`config.mk`:
```
export PLATFORM = asap7
export DESIGN_NAME = vga_timing_ctrl
export DESIGN_NICKNAME = d
export VERILOG_FILES = /design/src/rtl/vga_timing_pkg.sv /design/src/rtl/vga_axis_counter.sv /design/src/rtl/vga_timing_ctrl.sv
export SDC_FILE = /design/constraint.sdc
export NUM_CORES = 1
export LEC_CHECK = 0
export ABC_AREA = 1
export BUFFER_PORTS_ARGS = -buffer_cell BUFx2_ASAP7_75t_R
export CELL_PAD_IN_SITES_DETAIL_PLACEMENT = 0
export CELL_PAD_IN_SITES_GLOBAL_PLACEMENT = 2
export CORE_MARGIN = 1
export CORE_UTILIZATION = 36
export CORNER = TC
export CTS_CLUSTER_DIAMETER = 10
export DETAILED_ROUTE_END_ITERATION = 10
export HOLD_SLACK_MARGIN = 2.0
export PLACE_DENSITY = 0.86
export SLEW_MARGIN = 10
export SYNTH_ARGS = -nofsm -noshare
export SYNTH_HDL_FRONTEND = slang
export SYNTH_SLANG_ARGS = --single-unit
```
`constraint.sdc`:
```
# times in ps, capacitances in fF
create_clock -name vga_clk -period 546 [get_ports vga_clk]
set_input_delay 54.6 -clock vga_clk [delete_from_list [all_inputs] [get_ports vga_clk]]
set_output_delay 54.6 -clock vga_clk [all_outputs]
set_load 3 [all_outputs]
```
`src/rtl/vga_timing_pkg.sv`:
```
// Shared constants for the 640x480@60 Hz VGA raster timing generator.
// The window bounds below describe the default 640x480 raster; the top
// recomputes the same bounds from its own parameters.
package vga_timing_pkg;

  localparam logic [9:0] H_SYNC_DEF  = 10'd96;
  localparam logic [9:0] H_BACK_DEF  = 10'd48;
  localparam logic [9:0] H_VALID_DEF = 10'd640;
  localparam logic [9:0] H_FRONT_DEF = 10'd16;
  localparam logic [9:0] H_TOTAL_DEF = H_SYNC_DEF + H_BACK_DEF + H_VALID_DEF + H_FRONT_DEF;

  localparam logic [9:0] V_SYNC_DEF  = 10'd2;
  localparam logic [9:0] V_BACK_DEF  = 10'd33;
  localparam logic [9:0] V_VALID_DEF = 10'd480;
  localparam logic [9:0] V_FRONT_DEF = 10'd10;
  localparam logic [9:0] V_TOTAL_DEF = V_SYNC_DEF + V_BACK_DEF + V_VALID_DEF + V_FRONT_DEF;

  // Active window (rgb_valid) and request window (one column earlier).
  localparam logic [9:0] H_ACT_START_DEF = H_SYNC_DEF + H_BACK_DEF;
  localparam logic [9:0] H_ACT_END_DEF   = H_ACT_START_DEF + H_VALID_DEF - 10'd1;
  localparam logic [9:0] H_REQ_START_DEF = H_ACT_START_DEF - 10'd1;
  localparam logic [9:0] H_REQ_END_DEF   = H_ACT_END_DEF - 10'd1;
  localparam logic [9:0] V_ACT_START_DEF = V_SYNC_DEF + V_BACK_DEF;
  localparam logic [9:0] V_ACT_END_DEF   = V_ACT_START_DEF + V_VALID_DEF - 10'd1;

  localparam logic [15:0] RGB565_BLACK = 16'h0000;
  localparam logic [9:0]  PIX_NONE     = 10'h3FF;

  // Inclusive range test used for every window decode.
  function automatic logic in_range(input logic [9:0] val,
                                    input logic [9:0] lo,
                                    input logic [9:0] hi);
    return (val >= lo) && (val <= hi);
  endfunction

endpackage

```
`src/rtl/vga_axis_counter.sv`:
```
// Wrapping 10-bit raster axis counter with increment enable and a
// terminal-count flag that is high on the enabled cycle that wraps it.
module vga_axis_counter
  import vga_timing_pkg::*;
#(
  parameter logic [9:0] MAX_CNT = H_TOTAL_DEF - 10'd1
) (
  input  logic       vga_clk,
  input  logic       sys_rst_n,
  input  logic       en,
  output logic [9:0] cnt,
  output logic       tc
);

  assign tc = en && (cnt == MAX_CNT);

  // Count up on enable, returning to zero on the same edge as the terminal count.
  always_ff @(posedge vga_clk or negedge sys_rst_n) begin
    if (!sys_rst_n) begin
      cnt <= 10'd0;
    end else if (en) begin
      cnt <= tc ? 10'd0 : cnt + 10'd1;
    end
  end

endmodule

```
`src/rtl/vga_timing_ctrl.sv`:
```
// VGA raster timing generator: horizontal/vertical counters, active-low
// syncs, pixel requests issued one cycle ahead of the active window, and
// RGB565 gating. Optional macro VGA_TIMING_FRAME_CNT_EN adds the
// frame_start pulse and the 16-bit frame counter.
module vga_timing_ctrl
  import vga_timing_pkg::*;
#(
  parameter logic [9:0] H_SYNC  = H_SYNC_DEF,
  parameter logic [9:0] H_BACK  = H_BACK_DEF,
  parameter logic [9:0] H_VALID = H_VALID_DEF,
  parameter logic [9:0] H_FRONT = H_FRONT_DEF,
  parameter logic [9:0] V_SYNC  = V_SYNC_DEF,
  parameter logic [9:0] V_BACK  = V_BACK_DEF,
  parameter logic [9:0] V_VALID = V_VALID_DEF,
  parameter logic [9:0] V_FRONT = V_FRONT_DEF
) (
  input  logic        vga_clk,
  input  logic        sys_rst_n,
  input  logic [15:0] pix_data,
  output logic [9:0]  pix_x,
  output logic [9:0]  pix_y,
  output logic        hsync,
  output logic        vsync,
  output logic [15:0] rgb
`ifdef VGA_TIMING_FRAME_CNT_EN
  ,
  output logic        frame_start,
  output logic [15:0] frame_cnt
`endif
);

  localparam logic [9:0] H_TOTAL     = H_SYNC + H_BACK + H_VALID + H_FRONT;
  localparam logic [9:0] V_TOTAL     = V_SYNC + V_BACK + V_VALID + V_FRONT;
  localparam logic [9:0] H_ACT_START = H_SYNC + H_BACK;
  localparam logic [9:0] H_ACT_END   = H_ACT_START + H_VALID - 10'd1;
  localparam logic [9:0] H_REQ_START = H_ACT_START - 10'd1;
  localparam logic [9:0] H_REQ_END   = H_ACT_END - 10'd1;
  localparam logic [9:0] V_ACT_START = V_SYNC + V_BACK;
  localparam logic [9:0] V_ACT_END   = V_ACT_START + V_VALID - 10'd1;

  logic [9:0] cnt_h;
  logic [9:0] cnt_v;
  logic       h_tc;
  logic       v_act;
  logic       rgb_valid;
  logic       pix_req;

  // Horizontal counter runs every pixel clock.
  vga_axis_counter #(.MAX_CNT(H_TOTAL - 10'd1)) u_h_cnt (
    .vga_clk   (vga_clk),
    .sys_rst_n (sys_rst_n),
    .en        (1'b1),
    .cnt       (cnt_h),
    .tc        (h_tc)
  );

`ifdef VGA_TIMING_FRAME_CNT_EN
  logic v_tc;

  // Vertical counter advances once per line; its terminal count marks the frame wrap.
  vga_axis_counter #(.MAX_CNT(V_TOTAL - 10'd1)) u_v_cnt (
    .vga_clk   (vga_clk),
    .sys_rst_n (sys_rst_n),
    .en        (h_tc),
    .cnt       (cnt_v),
    .tc        (v_tc)
  );

  logic        started;
  logic [15:0] frame_cnt_q;

  // Remember that at least one edge has passed since reset, so the reset-time 0/0 is not a frame start.
  always_ff @(posedge vga_clk or negedge sys_rst_n) begin
    if (!sys_rst_n) started <= 1'b0;
    else            started <= 1'b1;
  end

  // Count completed frames on the edge where both counters wrap.
  always_ff @(posedge vga_clk or negedge sys_rst_n) begin
    if (!sys_rst_n)  frame_cnt_q <= 16'd0;
    else if (v_tc)   frame_cnt_q <= frame_cnt_q + 16'd1;
  end

  assign frame_start = started && (cnt_h == 10'd0) && (cnt_v == 10'd0);
  assign frame_cnt   = frame_cnt_q;
`else
  // Vertical counter advances once per line; the frame-wrap flag has no consumer here.
  vga_axis_counter #(.MAX_CNT(V_TOTAL - 10'd1)) u_v_cnt (
    .vga_clk   (vga_clk),
    .sys_rst_n (sys_rst_n),
    .en        (h_tc),
    .cnt       (cnt_v),
    .tc        ()
  );
`endif

  // Syncs and windows are pure decodes of the counter registers.
  assign hsync     = (cnt_h >= H_SYNC);
  assign vsync     = (cnt_v >= V_SYNC);
  assign v_act     = in_range(cnt_v, V_ACT_START, V_ACT_END);
  assign rgb_valid = v_act && in_range(cnt_h, H_ACT_START, H_ACT_END);
  assign pix_req   = v_act && in_range(cnt_h, H_REQ_START, H_REQ_END);

  // Coordinates are only subtracted inside the request window, so they never underflow.
  assign pix_x = pix_req ? (cnt_h - H_REQ_START) : PIX_NONE;
  assign pix_y = pix_req ? (cnt_v - V_ACT_START) : PIX_NONE;
  assign rgb   = rgb_valid ? pix_data : RGB565_BLACK;

endmodule

```
==> results of run 1 <==
-- layer usage --
layer | track usage [%] | up-vias
M7 | 0 | -
M6 | 0 | 0
M5 | 1.73 | 0
M4 | 1.48 | 18
M3 | 10.1 | 97
M2 | 14.4 | 991
M1 | - | 757
-- state kept, by name, indices dropped and copies added, names as in the netlist --
name and flops:
u_h_cnt.cnt 10, u_v_cnt.cnt 10
-- logic make-up (layout without fill, tap and decap cells) --
family                    count (synthesis)  in the layout  share of synthesized area [%]
other                                     1             20                          0.172
AOI/OAI and AO/OA                        25             25                           10.9
DFF                                      20             20                           29.9
xor gates and xnor gates                 16             16                           10.1
buffers and inverters                    31             83                           7.41
and+or+nand+nor                         104            104                           41.6
-- critical path, stage by stage, from the launching register on --
cell and delay [ps]:
DFFASRHQNx1_ASAP7_75t_R 91, INVx4_ASAP7_75t_R 23, NAND2x2_ASAP7_75t_R 13, NAND2x2_ASAP7_75t_R 15, NOR2x2_ASAP7_75t_R 16, OAI21x1_ASAP7_75t_R 61, NAND2x2_ASAP7_75t_R 32, NOR2x2_ASAP7_75t_R 69
OAI21x1_ASAP7_75t_R 24, BUFx2_ASAP7_75t_R 30
-- synthesized netlist by cell type, drive strengths merged --
library cell	n	share of area, %
AND3	4	1.4
OAI21	13	6.0
NOR2	25	9.3
NAND3	3	1.9
INV	25	4.7
NAND2	34	14
NOR3	3	1.9
XOR2	14	8.9
AOI21	5	2.3
OA21	3	1.2
OR3	7	2.4
OR4	1	0.40
XNOR2	2	1.3
TIEHI	1	0.17
DFFASRHQN	20	30
AO21	4	1.4
AND4	16	6.4
AND2	11	3.8
BUF	6	2.8
-- power groups by stage --
stage                     sequential, mW  combinational [mW]  clock (mW)
after global placement            0.0263             0.00386           0
after global routing              0.0253             0.00425      0.0199
final                             0.0253             0.00395      0.0180
after floorplan                   0.0263            0.000989           0
after CTS                         0.0253             0.00392      0.0189
after detailed placement          0.0263             0.00390           0
-- worst paths after layout --
| check | start | endpoint | slack (ps) | cells after the start |
|---|---|---|---|---|
| max | u_v_cnt.cnt[0] | pix_y[5] | 63 | 9 |
| min | sys_rst_n | u_v_cnt.cnt[1] | 14 | 1 |
| max reg2reg | u_h_cnt.cnt[0] | u_v_cnt.cnt[5] | 236 | 6 |
| min reg2reg | u_h_cnt.cnt[0] | u_h_cnt.cnt[0] | 57 | 0 |
| max in group asynchronous | sys_rst_n | u_h_cnt.cnt[1] | 507 | 1 |
| min in group vga_clk | u_h_cnt.cnt[0] | u_h_cnt.cnt[0] | 57 | 0 |
-- cell type report --
cell class,count,share of cell area [%]
clock buffer,3,0.695
inverter,25,3.75
multi-input combinational,145,50.4
sequential,20,24.1
tap,60,5.56
tie,20,2.78
timing repair buffer,55,12.7
-- through the flow --
stage | total power [mW] | utilization, % | area, um^2 | setup WS, ps
floorplan | 0.0272 | - | 26.2 | 208
global placement | 0.0301 | 46.4 | 31.3 | 119
detailed placement | 0.0302 | 46.4 | 31.3 | 118
CTS | 0.0482 | 46.7 | 31.5 | 60.9
global route | 0.0494 | 46.7 | 31.5 | 41.7
finish | 0.0473 | 46.7 | 31.5 | 62.8
==> qor.tcl, run 1 <==
set qor(run_status) {complete, no violations}
set qor(place.detailed.hpwl_um) 396
set qor(drt_first_iter_violations) 38
set qor(tritoncts_num_sinks) 20
set qor(fillCellCount) 367
set qor(internal_power_mw) 0.0327
set qor(cts_setup_buffers) 0
set qor(layout.cells.most_common) {BUFx2_ASAP7_75t_R}
set qor(fraction_of_power_consumed_by_the_clock_network_pct) 38.1
set qor(min_period_over_period_pct) 88.5
set qor(timing.final.crit_period_ps) 483
set qor(synth_area_per_cell_um2) 0.129
set qor(arrival_ps) 429
set qor(layout-area-overhead-vs-synth_pct) 24.1
set qor(ir_worst_vdd_v) 0.000711
set qor(syn-cell-area_um2) 25.4
set qor(grt_first_pass_wirelength_um) 811
set qor(clkSlewWorstSetupHoldPaths_ps) 32
set qor(worstPathRequired_ps) 491
set qor(final_cell_mix) {BUFx2_ASAP7_75t_R, NAND2x1_ASAP7_75t_R, NOR2x1_ASAP7_75t_R}
set qor(sequential_area_um2) 7.58
set qor(synth_cells) 197
set qor(grt_max_degree) 21
set qor(gp_routability_congestion) 0.501
set qor(timing.setup.tns_ps) 0
set qor(cts_root_buf) {BUFx2_ASAP7_75t_R}
set qor(detail_route.wl_per_cell_um) 1.48
set qor(start_util_pct) 37.7
set qor(critical_path_fanouts_max) 17
set qor(detail-route-antenna-nets) 0
set qor(io_buffer_count) 55
set qor(cap_viol_max_count) 0
set qor(h_tree_depth) 1
set qor(design.die.area_um2) 108
set qor(synth.yosys.seq_area_share_pct) 29.9
set qor(path_class) {register to primary output}
set qor(finalSetupViolations) 0
set qor(design.core.area_um2) 67.4
set qor(ys_ff_latch) 20
set qor(drt-m2-wl_um) 218
set qor(grt_util_all_layers_pct) 5.67
set qor(antenna_cells) 0
set qor(dr_total_vias) 1863
set qor(min_delay_path_class) {primary input to async pin}
set qor(cts_resized) 0
set qor(cts_inserted_buffers) 3
set qor(timing_worst_slew_pin_value_ps) 134
set qor(fin_nets) 288
set qor(timing_max_transition_violations_final) 0
set qor(combPwrFrac_pct) 8.3
set qor(drt_drc_violations_left) 0
set qor(leakagePower_nw) 28.2
set qor(dr_wl_m3_um) 207
set qor(num_io_pins) 56
set qor(final_wirelength_um) 487
set qor(highest_layer) {M5}
set qor(area_used_by_multi_input_combinational_logic_um2) 15.9
set qor(finalHoldWorstSlack_ps) 14.2
set qor(dr.pass1.iters) 2
set qor(place_inst) 325
set qor(grt_pass1_vias) 1668
set qor(layoutNonFillerInstCount) 328
set qor(fp.dieW_um) 10.4
set qor(netlist-cell-type-count) 25
set qor(detail_route.vias_per_cell) 5.68
set qor(power_per_cell_area_nw_per_um2) 1500
set qor(maxSlewHeadroom_pct) 58.1
set qor(max_freq_mhz) 2070
set qor(yosysWarnings) 1
set qor(netSwitchingFraction_pct) 30.8
set qor(rows) 30
set qor(clock_tree.buffer_depth) 2
set qor(m4_length_um) 45
set qor(worstSetupEndpointType) {primary output}
set qor(pwr-share-seq_pct) 53.6
set qor(drive_gt1_share_pct) 39.2
set qor(rsz_0062_raised_after_global_routing) {no}
set qor(switchingPower_mw) 0.0146
set qor(clk_latency_ps) 45
set qor(global_route.overflow_total) 0
set qor(holdBufCountCts) 0
set qor(die_h_um) 10.4
set qor(final_clock_skew_ps) 3.94
set qor(number_of_hold_violations_in_the_final_report) 0
set qor(cts_tree) {done}
set qor(startpoint_types) {register}
(Power assumes the default switching activity.)
==> inputs of run 2 (changes only) <==
Settings changed: CORE_UTILIZATION 36 to 35, PLACE_DENSITY 0.86 to 0.84.
==> run 2 against run 1 <==
Maximum frequency increased by 10%. Clock skew decreased by 0.32 ps. Clock power up 6%. Utilization is 2.0 points lower. Die area grew 2.3%. Cell count up 1.2%. Routed wire length grew 1.2%. Combinational power fell by 1%. Via count shrank 1.3%. Worst setup slack better by 45 ps. Critical endpoint is now pix_y[7]. Largest cell class unchanged.
==> qor.tcl, run 2 (same netlist as run 1, synthesis figures left out) <==
set qor(detail_route.wl_per_cell_um) 1.48 ;# about the same
set qor(cpMostUsedCell) {NAND2x1_ASAP7_75t_R} ;# was NAND2x2_ASAP7_75t_R
set qor(design.core.area_um2) 71.0 ;# was 67.4 um^2
set qor(clk_latency_ps) 47 ;# was 45 ps
set qor(timing_worst_slew_pin_value_ps) 130 ;# was 134 ps
set qor(preCtsSetupSlack_ps) 167 ;# was 118 ps
set qor(critPathBufInv) 1 ;# was 2
set qor(num_io_pins) 56 ;# unchanged
set qor(drt_drc_violations_left) 0 ;# unchanged
set qor(min_delay_path_class) {primary input to async pin} ;# unchanged
set qor(critical_path_fanouts_max) 16 ;# was 17
set qor(global_route.overflow_total) 0 ;# unchanged
set qor(worstPathRequired_ps) 491 ;# about the same
set qor(antenna_cells) 0 ;# unchanged
set qor(cts_tree) {done} ;# unchanged
set qor(grt_first_pass_wirelength_um) 817 ;# was 811 um
set qor(final_cell_mix) {BUFx2_ASAP7_75t_R, NAND2x1_ASAP7_75t_R, NOR2x1_ASAP7_75t_R} ;# unchanged
set qor(layout-area-overhead-vs-synth_pct) 25.0 ;# was 24.1%
set qor(holdBufCountCts) 0 ;# unchanged
set qor(m4_length_um) 43 ;# was 45 um
set qor(h_tree_depth) 1 ;# unchanged
set qor(cts_resized) 0 ;# unchanged
set qor(start_util_pct) 35.8 ;# was 37.7%
set qor(number_of_hold_violations_in_the_final_report) 0 ;# unchanged
set qor(startpoint_types) {register} ;# unchanged
set qor(timing.setup.tns_ps) 0 ;# unchanged
set qor(die_h_um) 10.5 ;# was 10.4 um
set qor(final.setup.worst_slack_ps) 108 ;# was 62.8 ps
set qor(run_status) {complete, no violations} ;# unchanged
set qor(sequential_area_um2) 7.58 ;# unchanged
set qor(area_used_by_multi_input_combinational_logic_um2) 15.9 ;# unchanged
set qor(min_period_over_period_pct) 80.2 ;# was 88.5%
set qor(grt_util_all_layers_pct) 5.68 ;# was 5.67%
set qor(drive_gt1_share_pct) 39.6 ;# was 39.2%
set qor(crit_path_cells) {NOR2x1 -> NAND2x1 -> AOI21x1 -> OAI21x1 -> NOR2x2 -> NAND2x1 -> BUFx2} ;# was INVx4 -> NAND2x2 -> NAND2x2 -> NOR2x2 -> OAI21x1 -> NAND2x2 -> NOR2x2 -> OAI21x1 -> BUFx2
set qor(detail_route.vias_per_cell) 5.54 ;# was 5.68
set qor(clock_tree.buffer_depth) 2 ;# unchanged
set qor(reg_top3) {u_h_cnt.cnt x10, u_v_cnt.cnt x10} ;# unchanged
set qor(final_clock_skew_ps) 3.62 ;# was 3.94 ps
set qor(drt_first_iter_violations) 37 ;# was 38
set qor(maxSlewHeadroom_pct) 59.3 ;# was 58.1%
set qor(arrival_ps) 383 ;# was 429 ps
set qor(crit_path_max_incr_delay_ps) 77 ;# was 91 ps
set qor(final_wirelength_um) 493 ;# was 487 um
set qor(timing_max_transition_violations_final) 0 ;# unchanged
set qor(layout.cells.most_common) {BUFx2_ASAP7_75t_R} ;# unchanged
set qor(fillCellCount) 411 ;# was 367
set qor(cap_viol_max_count) 0 ;# unchanged
set qor(cts_inserted_buffers) 3 ;# unchanged
set qor(cts_setup_buffers) 0 ;# unchanged
set qor(dr.pass1.iters) 3 ;# was 2
set qor(grt_max_degree) 21 ;# unchanged
set qor(worstSetupEndpointType) {primary output} ;# unchanged
set qor(tritoncts_num_sinks) 20 ;# unchanged
set qor(fp.dieW_um) 10.5 ;# was 10.4 um
set qor(place.detailed.hpwl_um) 411 ;# was 396 um
set qor(design.die.area_um2) 111 ;# was 108 um^2
set qor(drt-m2-wl_um) 207 ;# was 218 um
set qor(leakagePower_nw) 28.6 ;# was 28.2 nW
set qor(max_freq_mhz) 2280 ;# was 2070 MHz
set qor(dr_total_vias) 1838 ;# was 1863
set qor(finalSetupViolations) 0 ;# unchanged
set qor(timing.final.crit_period_ps) 438 ;# was 483 ps
set qor(rsz_0062_raised_after_global_routing) {no} ;# unchanged
set qor(final_cell_area_um2) 31.7 ;# was 31.5 um^2
set qor(rows) 31 ;# was 30
set qor(worst_path_dominant_cell_family) {simple AND/OR/NAND/NOR gates} ;# unchanged
set qor(gp_routability_congestion) 0.525 ;# was 0.501
set qor(postPlaceCellArea_um2) 31.5 ;# was 31.3 um^2
set qor(path_class) {register to primary output} ;# unchanged
set qor(detail-route-antenna-nets) 0 ;# unchanged
set qor(power_per_cell_area_nw_per_um2) 1520 ;# was 1500 nW/um^2
set qor(fin_nets) 290 ;# was 288
set qor(dr_wl_m3_um) 224 ;# was 207 um
set qor(io_buffer_count) 55 ;# unchanged
set qor(ir_worst_vdd_v) 0.000649 ;# was 0.000711 V
set qor(clkSlewWorstSetupHoldPaths_ps) 34 ;# was 32 ps
set qor(grt_pass1_vias) 1766 ;# was 1668
set qor(crit_slowest_cell) {DFFASRHQNx1_ASAP7_75t_R} ;# unchanged
set qor(cts_root_buf) {BUFx2_ASAP7_75t_R} ;# unchanged
## run 2: cell types whose count changed in the layout (fill, tap and decap cells not counted), sizes merged
cell,previous run,this run
BUF,58,60
## run 2: layer usage
metal / vias up / track usage (%) / part of all wire (%)
M7: - / 0 / 0
M6: 0 / 0 / 0
M5: 0 / 1.76 / 3.7
M4: 24 / 1.80 / 8.7
M3: 89 / 10.7 / 45
M2: 964 / 13.4 / 42
M1: 761 / - / -
## run 2: final timing paths
check / cells past startpoint / from / to / slack (ps)
max: 7 / u_h_cnt.cnt[0] / pix_y[7] / 108
min: 1 / sys_rst_n / u_v_cnt.cnt[1] / 12
max reg2reg: 6 / u_h_cnt.cnt[0] / u_v_cnt.cnt[5] / 236
min reg2reg: 0 / u_h_cnt.cnt[0] / u_h_cnt.cnt[0] / 57
max in group asynchronous: 1 / sys_rst_n / u_h_cnt.cnt[3] / 508
min in group vga_clk: 0 / u_h_cnt.cnt[0] / u_h_cnt.cnt[0] / 57
## run 2: power breakdown
part | switching (mW) | internal [mW] | total (mW) | leakage (nW)
logic | 0.00229 | 0.00159 | 0.00391 | 25.4
clock network | 0.0132 | 0.00576 | 0.0190 | 0.205
registers | 0 | 0.0253 | 0.0253 | 3.03
total | 0.0155 | 0.0327 | 0.0482 | 28.6
## run 2: area by class of cell
class,count,area share [%]
Timing Repair Buffer,57,13.2
Sequential cell,20,23.9
Tie cell,20,2.76
Multi-Input combinational cell,145,50.0
Inverter,25,3.72
Clock buffer,3,0.690
Tap cell,62,5.70
## run 2: through the flow
stage / utilization [%] / total power, mW / std cells / hold slack (ps)
2_1_floorplan: - / 0.0272 / 216 / 33.4
3_3_place_gp: 44.4 / 0.0301 / 329 / 55.3
3_5_place_dp: 44.4 / 0.0302 / 329 / 56.0
4_1_cts: 44.7 / 0.0483 / 332 / 13.8
5_1_grt: 44.7 / 0.0498 / 332 / 13.6
6_report: 44.7 / 0.0482 / 332 / 12.0
==> inputs of run 3 (changes only) <==
Settings changed: ABC_AREA 1 to 0, CORE_UTILIZATION 35 to 30, PLACE_DENSITY 0.84 to 0.77.
Clock period 546 ps to 380 ps, I/O delays scaled along.
==> run 3 against run 2 <==
Die area is 10% higher. Count of clock-buffer cells in the layout stayed put. Critical path depth is 1 lower. First-iteration DRC count is 24% lower. Via count up 15%. Sequential share of layout area about the same. Worst hold slack improved by 0.11 ps. Flip-flop and latch count stayed put. Cell count did not move. Clock skew grew 1.2 ps. Critical path type unchanged. Largest power group unchanged.
==> qor.tcl, run 3 <==
set qor(final_clock_skew_ps) 4.85 ;# was 3.62 ps
set qor(timing.rr.start) {u_h_cnt.cnt[4]} ;# was u_h_cnt.cnt[0]
set qor(reg2regPathDepth) 4 ;# was 6
set qor(detail-route-antenna-nets) 0 ;# unchanged
set qor(netSwitchingFraction_pct) 32.4 ;# was 32.2%
set qor(cts_resized) 0 ;# unchanged
set qor(netlist-cell-type-count) 32 ;# was 25
set qor(global_route.overflow_total) 0 ;# unchanged
set qor(ir_worst_vdd_v) 0.000877 ;# was 0.000649 V
set qor(layout.cells.most_common) {BUFx2_ASAP7_75t_R} ;# unchanged
set qor(drt-m2-wl_um) 225 ;# was 207 um
set qor(syn-cell-area_um2) 24.5 ;# was 25.4 um^2
set qor(min_delay_path_class) {primary input to async pin} ;# unchanged
set qor(m4_length_um) 44 ;# was 43 um
set qor(pwr-share-seq_pct) 52.2 ;# was 52.5%
set qor(critical_path_fanouts_max) 10 ;# was 16
set qor(layout-area-overhead-vs-synth_pct) 29.5 ;# was 25.0%
set qor(cts_inserted_buffers) 3 ;# unchanged
set qor(synthFlopType) {DFFASRHQNx1_ASAP7_75t_R} ;# unchanged
set qor(grt_first_pass_wirelength_um) 919 ;# was 817 um
set qor(detail_route.vias_per_cell) 6.35 ;# was 5.54
set qor(cts_root_buf) {BUFx2_ASAP7_75t_R} ;# unchanged
set qor(dr_total_vias) 2108 ;# was 1838
set qor(num_io_pins) 56 ;# unchanged
set qor(cts_tree) {done} ;# unchanged
set qor(synth_area_per_cell_um2) 0.130 ;# was 0.129 um^2
set qor(grt_util_all_layers_pct) 5.81 ;# was 5.68%
set qor(final_cell_area_um2) 31.8 ;# was 31.7 um^2
set qor(place.detailed.hpwl_um) 416 ;# was 411 um
set qor(clk_latency_ps) 47 ;# about the same
set qor(timing_worst_slew_pin_value_ps) 95.0 ;# was 130 ps
set qor(io_buffer_count) 55 ;# unchanged
set qor(synth.yosys.seq_area_share_pct) 30.9 ;# was 29.9%
set qor(clkSlewWorstSetupHoldPaths_ps) 36 ;# was 34 ps
set qor(ys_top_cells_by_area) {DFFASRHQNx1_ASAP7_75t_R, OR3x1_ASAP7_75t_R, XNOR2x2_ASAP7_75t_R} ;# was DFFASRHQNx1_ASAP7_75t_R, XOR2x2_ASAP7_75t_R, NAND2x1_ASAP7_75t_R
set qor(ys_ff_latch) 20 ;# unchanged
set qor(timing.setup.tns_ps) 0 ;# unchanged
set qor(rows) 33 ;# was 31
set qor(antenna_cells) 0 ;# unchanged
set qor(rsz_0062_raised_after_global_routing) {yes} ;# was no
set qor(design.die.area_um2) 122 ;# was 111 um^2
set qor(synth_cells) 189 ;# was 197
set qor(fraction_of_power_consumed_by_the_clock_network_pct) 39.4 ;# about the same
set qor(combPwrFrac_pct) 8.4 ;# was 8.1%
set qor(asyncSetResetFlopFracSynth_pct) 100 ;# unchanged
set qor(post-synth-top-area-cell) {DFFASRHQNx1_ASAP7_75t_R} ;# unchanged
set qor(finalSetupViolations) 0 ;# unchanged
set qor(reg_top3) {u_h_cnt.cnt x10, u_v_cnt.cnt x10} ;# unchanged
set qor(cp-startpoint) {u_h_cnt.cnt[1]} ;# was u_h_cnt.cnt[0]
set qor(postPlaceCellArea_um2) 30.9 ;# was 31.5 um^2
set qor(die_h_um) 11.0 ;# was 10.5 um
set qor(grt_max_degree) 21 ;# unchanged
set qor(worstSetupEndpointType) {primary output} ;# unchanged
set qor(critical_path.reg2reg.endpoint) {u_v_cnt.cnt[7]} ;# was u_v_cnt.cnt[5]
set qor(leakagePower_nw) 31.3 ;# was 28.6 nW
set qor(timing_max_transition_violations_final) 0 ;# unchanged
set qor(fp.dieW_um) 11.0 ;# was 10.5 um
set qor(yosysTopAreaCellShare_pct) 30.9 ;# was 29.9%
set qor(timing.final.crit_period_ps) 370
set qor(crit_path_end) {pix_y[2]} ;# was pix_y[7]
set qor(fin_nets) 286 ;# was 290
set qor(arrival_ps) 332 ;# was 383 ps
set qor(switchingPower_mw) 0.0225 ;# was 0.0155 mW
set qor(gp_routability_congestion) 0.540 ;# was 0.525
set qor(grt_pass1_vias) 1902 ;# was 1766
set qor(min_period_over_period_pct) 97.3
set qor(final_cell_mix) {BUFx2_ASAP7_75t_R, OR3x1_ASAP7_75t_R, DFFASRHQNx1_ASAP7_75t_R, TIEHIx1_ASAP7_75t_R} ;# was BUFx2_ASAP7_75t_R, NAND2x1_ASAP7_75t_R, NOR2x1_ASAP7_75t_R
set qor(power_per_cell_area_nw_per_um2) 2190 ;# was 1520 nW/um^2
set qor(startpoint_types) {register} ;# unchanged
set qor(r2r_setup_slack_ps) 84 ;# was 236 ps
set qor(dr.pass1.iters) 2 ;# was 3
set qor(start_util_pct) 30.7 ;# was 35.8%
set qor(number_of_hold_violations_in_the_final_report) 0 ;# unchanged
set qor(clock_tree.buffer_depth) 2 ;# unchanged
set qor(post-synth-top-count-cell) {OR3x1_ASAP7_75t_R} ;# was NAND2x1_ASAP7_75t_R
set qor(internal_power_mw) 0.0471 ;# was 0.0327 mW
set qor(drt_first_iter_violations) 28 ;# was 37
set qor(synthTopCellsByCount) {OR3x1_ASAP7_75t_R, DFFASRHQNx1_ASAP7_75t_R, AND3x1_ASAP7_75t_R} ;# was NAND2x1_ASAP7_75t_R, NOR2x1_ASAP7_75t_R, INVx1_ASAP7_75t_R
set qor(dr_wl_m3_um) 289 ;# was 224 um
set qor(design.core.area_um2) 79.9 ;# was 71.0 um^2
set qor(run_status) {complete, no violations} ;# unchanged
set qor(h_tree_depth) 1 ;# unchanged
set qor(detail_route.wl_per_cell_um) 1.77 ;# was 1.48 um
set qor(path_class) {register to primary output} ;# unchanged
set qor(drt_drc_violations_left) 0 ;# unchanged
set qor(tritoncts_num_sinks) 20 ;# unchanged
set qor(maxSlewHeadroom_pct) 70.3 ;# was 59.3%
set qor(drive_gt1_share_pct) 44.4 ;# was 39.6%
set qor(cap_viol_max_count) 0 ;# unchanged
set qor(yosysWarnings) 1 ;# unchanged
set qor(max_freq_mhz) 2710
set qor(final_wirelength_um) 588 ;# was 493 um
set qor(worstPathRequired_ps) 342 ;# was 491 ps
run 3: changes by cell type after synthesis, sizes merged, moves of 9 or more:
cell and change:
AND3 +20, AND4 -13, BUF +13, INV -12
NAND2 -25, NOR2 -18, OR3 +20, XNOR2 +10
XOR2 -9
run 3: cell families (layout without fill, tap and decap cells):
group / count (synthesis) / in the layout / synth area share [%]
flip-flops: 20 / 20 / 30.9
other: 1 / 20 / 0.178
AO/OA/AOI/OAI: 27 / 29 / 13.4
XOR/XNOR: 17 / 17 / 11.2
buffers and inverters: 32 / 88 / 8.80
AND/OR/NAND/NOR: 92 / 92 / 35.4
run 3: repair_timing:
action                                  in CTS  in global routing
endpoints found under the hold margin       20                  0
gates cloned                                 2                  0
pin swaps                                    1                  3
setup buffers                                0                  2
hold buffers                                 1                  0
endpoints found under the setup margin      20                 20
run 3: power groups by stage:
| stage | clock [mW] | combinational [mW] | sequential (mW) |
|---|---|---|---|
| 2_1_floorplan | 0 | 0.00141 | 0.0377 |
| 3_3_place_gp | 0 | 0.00559 | 0.0377 |
| 3_5_place_dp | 0 | 0.00569 | 0.0377 |
| 4_1_cts | 0.0280 | 0.00587 | 0.0364 |
| 5_1_grt | 0.0299 | 0.00632 | 0.0363 |
| 6_report | 0.0274 | 0.00585 | 0.0364 |
run 3: layer usage:
layer	global-route usage (%)	share of wire, %
M2	13.1	38
M3	11.6	49
M4	1.54	7.5
M5	2.08	4.9
M6	0	0
M7	0	0
run 3: per-stage QoR:
| stage | power (mW) | cells | setup slack [ps] | hold WS [ps] | utilization [%] |
|---|---|---|---|---|---|
| floorplan | 0.0391 | 208 | 82.2 | 16.8 | - |
| global placement | 0.0433 | 324 | 46.7 | 55.5 | 38.7 |
| detailed placement | 0.0434 | 324 | 41.6 | 57.3 | 38.7 |
| CTS | 0.0703 | 330 | 0.923 | 14.1 | 39.4 |
| global route | 0.0725 | 332 | -4.18 | 13.0 | 39.8 |
| finish | 0.0696 | 332 | 10.4 | 12.1 | 39.8 |
run 3: how the worst min path moves through the flow:
stage / cells past startpoint / slack, ps / startpoint / end
after floorplan: 0 / 17 / sys_rst_n / u_h_cnt.cnt[0]
after global placement: 1 / 56 / sys_rst_n / u_v_cnt.cnt[5]
after detailed placement: 1 / 57 / sys_rst_n / u_v_cnt.cnt[3]
after CTS: 2 / 14 / sys_rst_n / u_v_cnt.cnt[3]
after global routing: 2 / 13 / sys_rst_n / u_v_cnt.cnt[1]
final: 2 / 12 / sys_rst_n / u_v_cnt.cnt[3]
run 3: critical path: stages (launching register included):
cell and delay (ps):
DFFASRHQNx1_ASAP7_75t_R 81, OR4x1_ASAP7_75t_R 55, AOI21x1_ASAP7_75t_R 36, OAI22x1_ASAP7_75t_R 23, BUFx6f_ASAP7_75t_R 26, OR4x1_ASAP7_75t_R 36
BUFx2_ASAP7_75t_R 25
run 3: final cells by class:
cell class,count,area (um^2)
sequential,20,7.58
inverter,13,0.569
fill,439,48.1
timing repair buffer,72,5.60
tap,66,1.92
multi-input combinational,138,15.0
tie,20,0.875
clock buffer,3,0.219
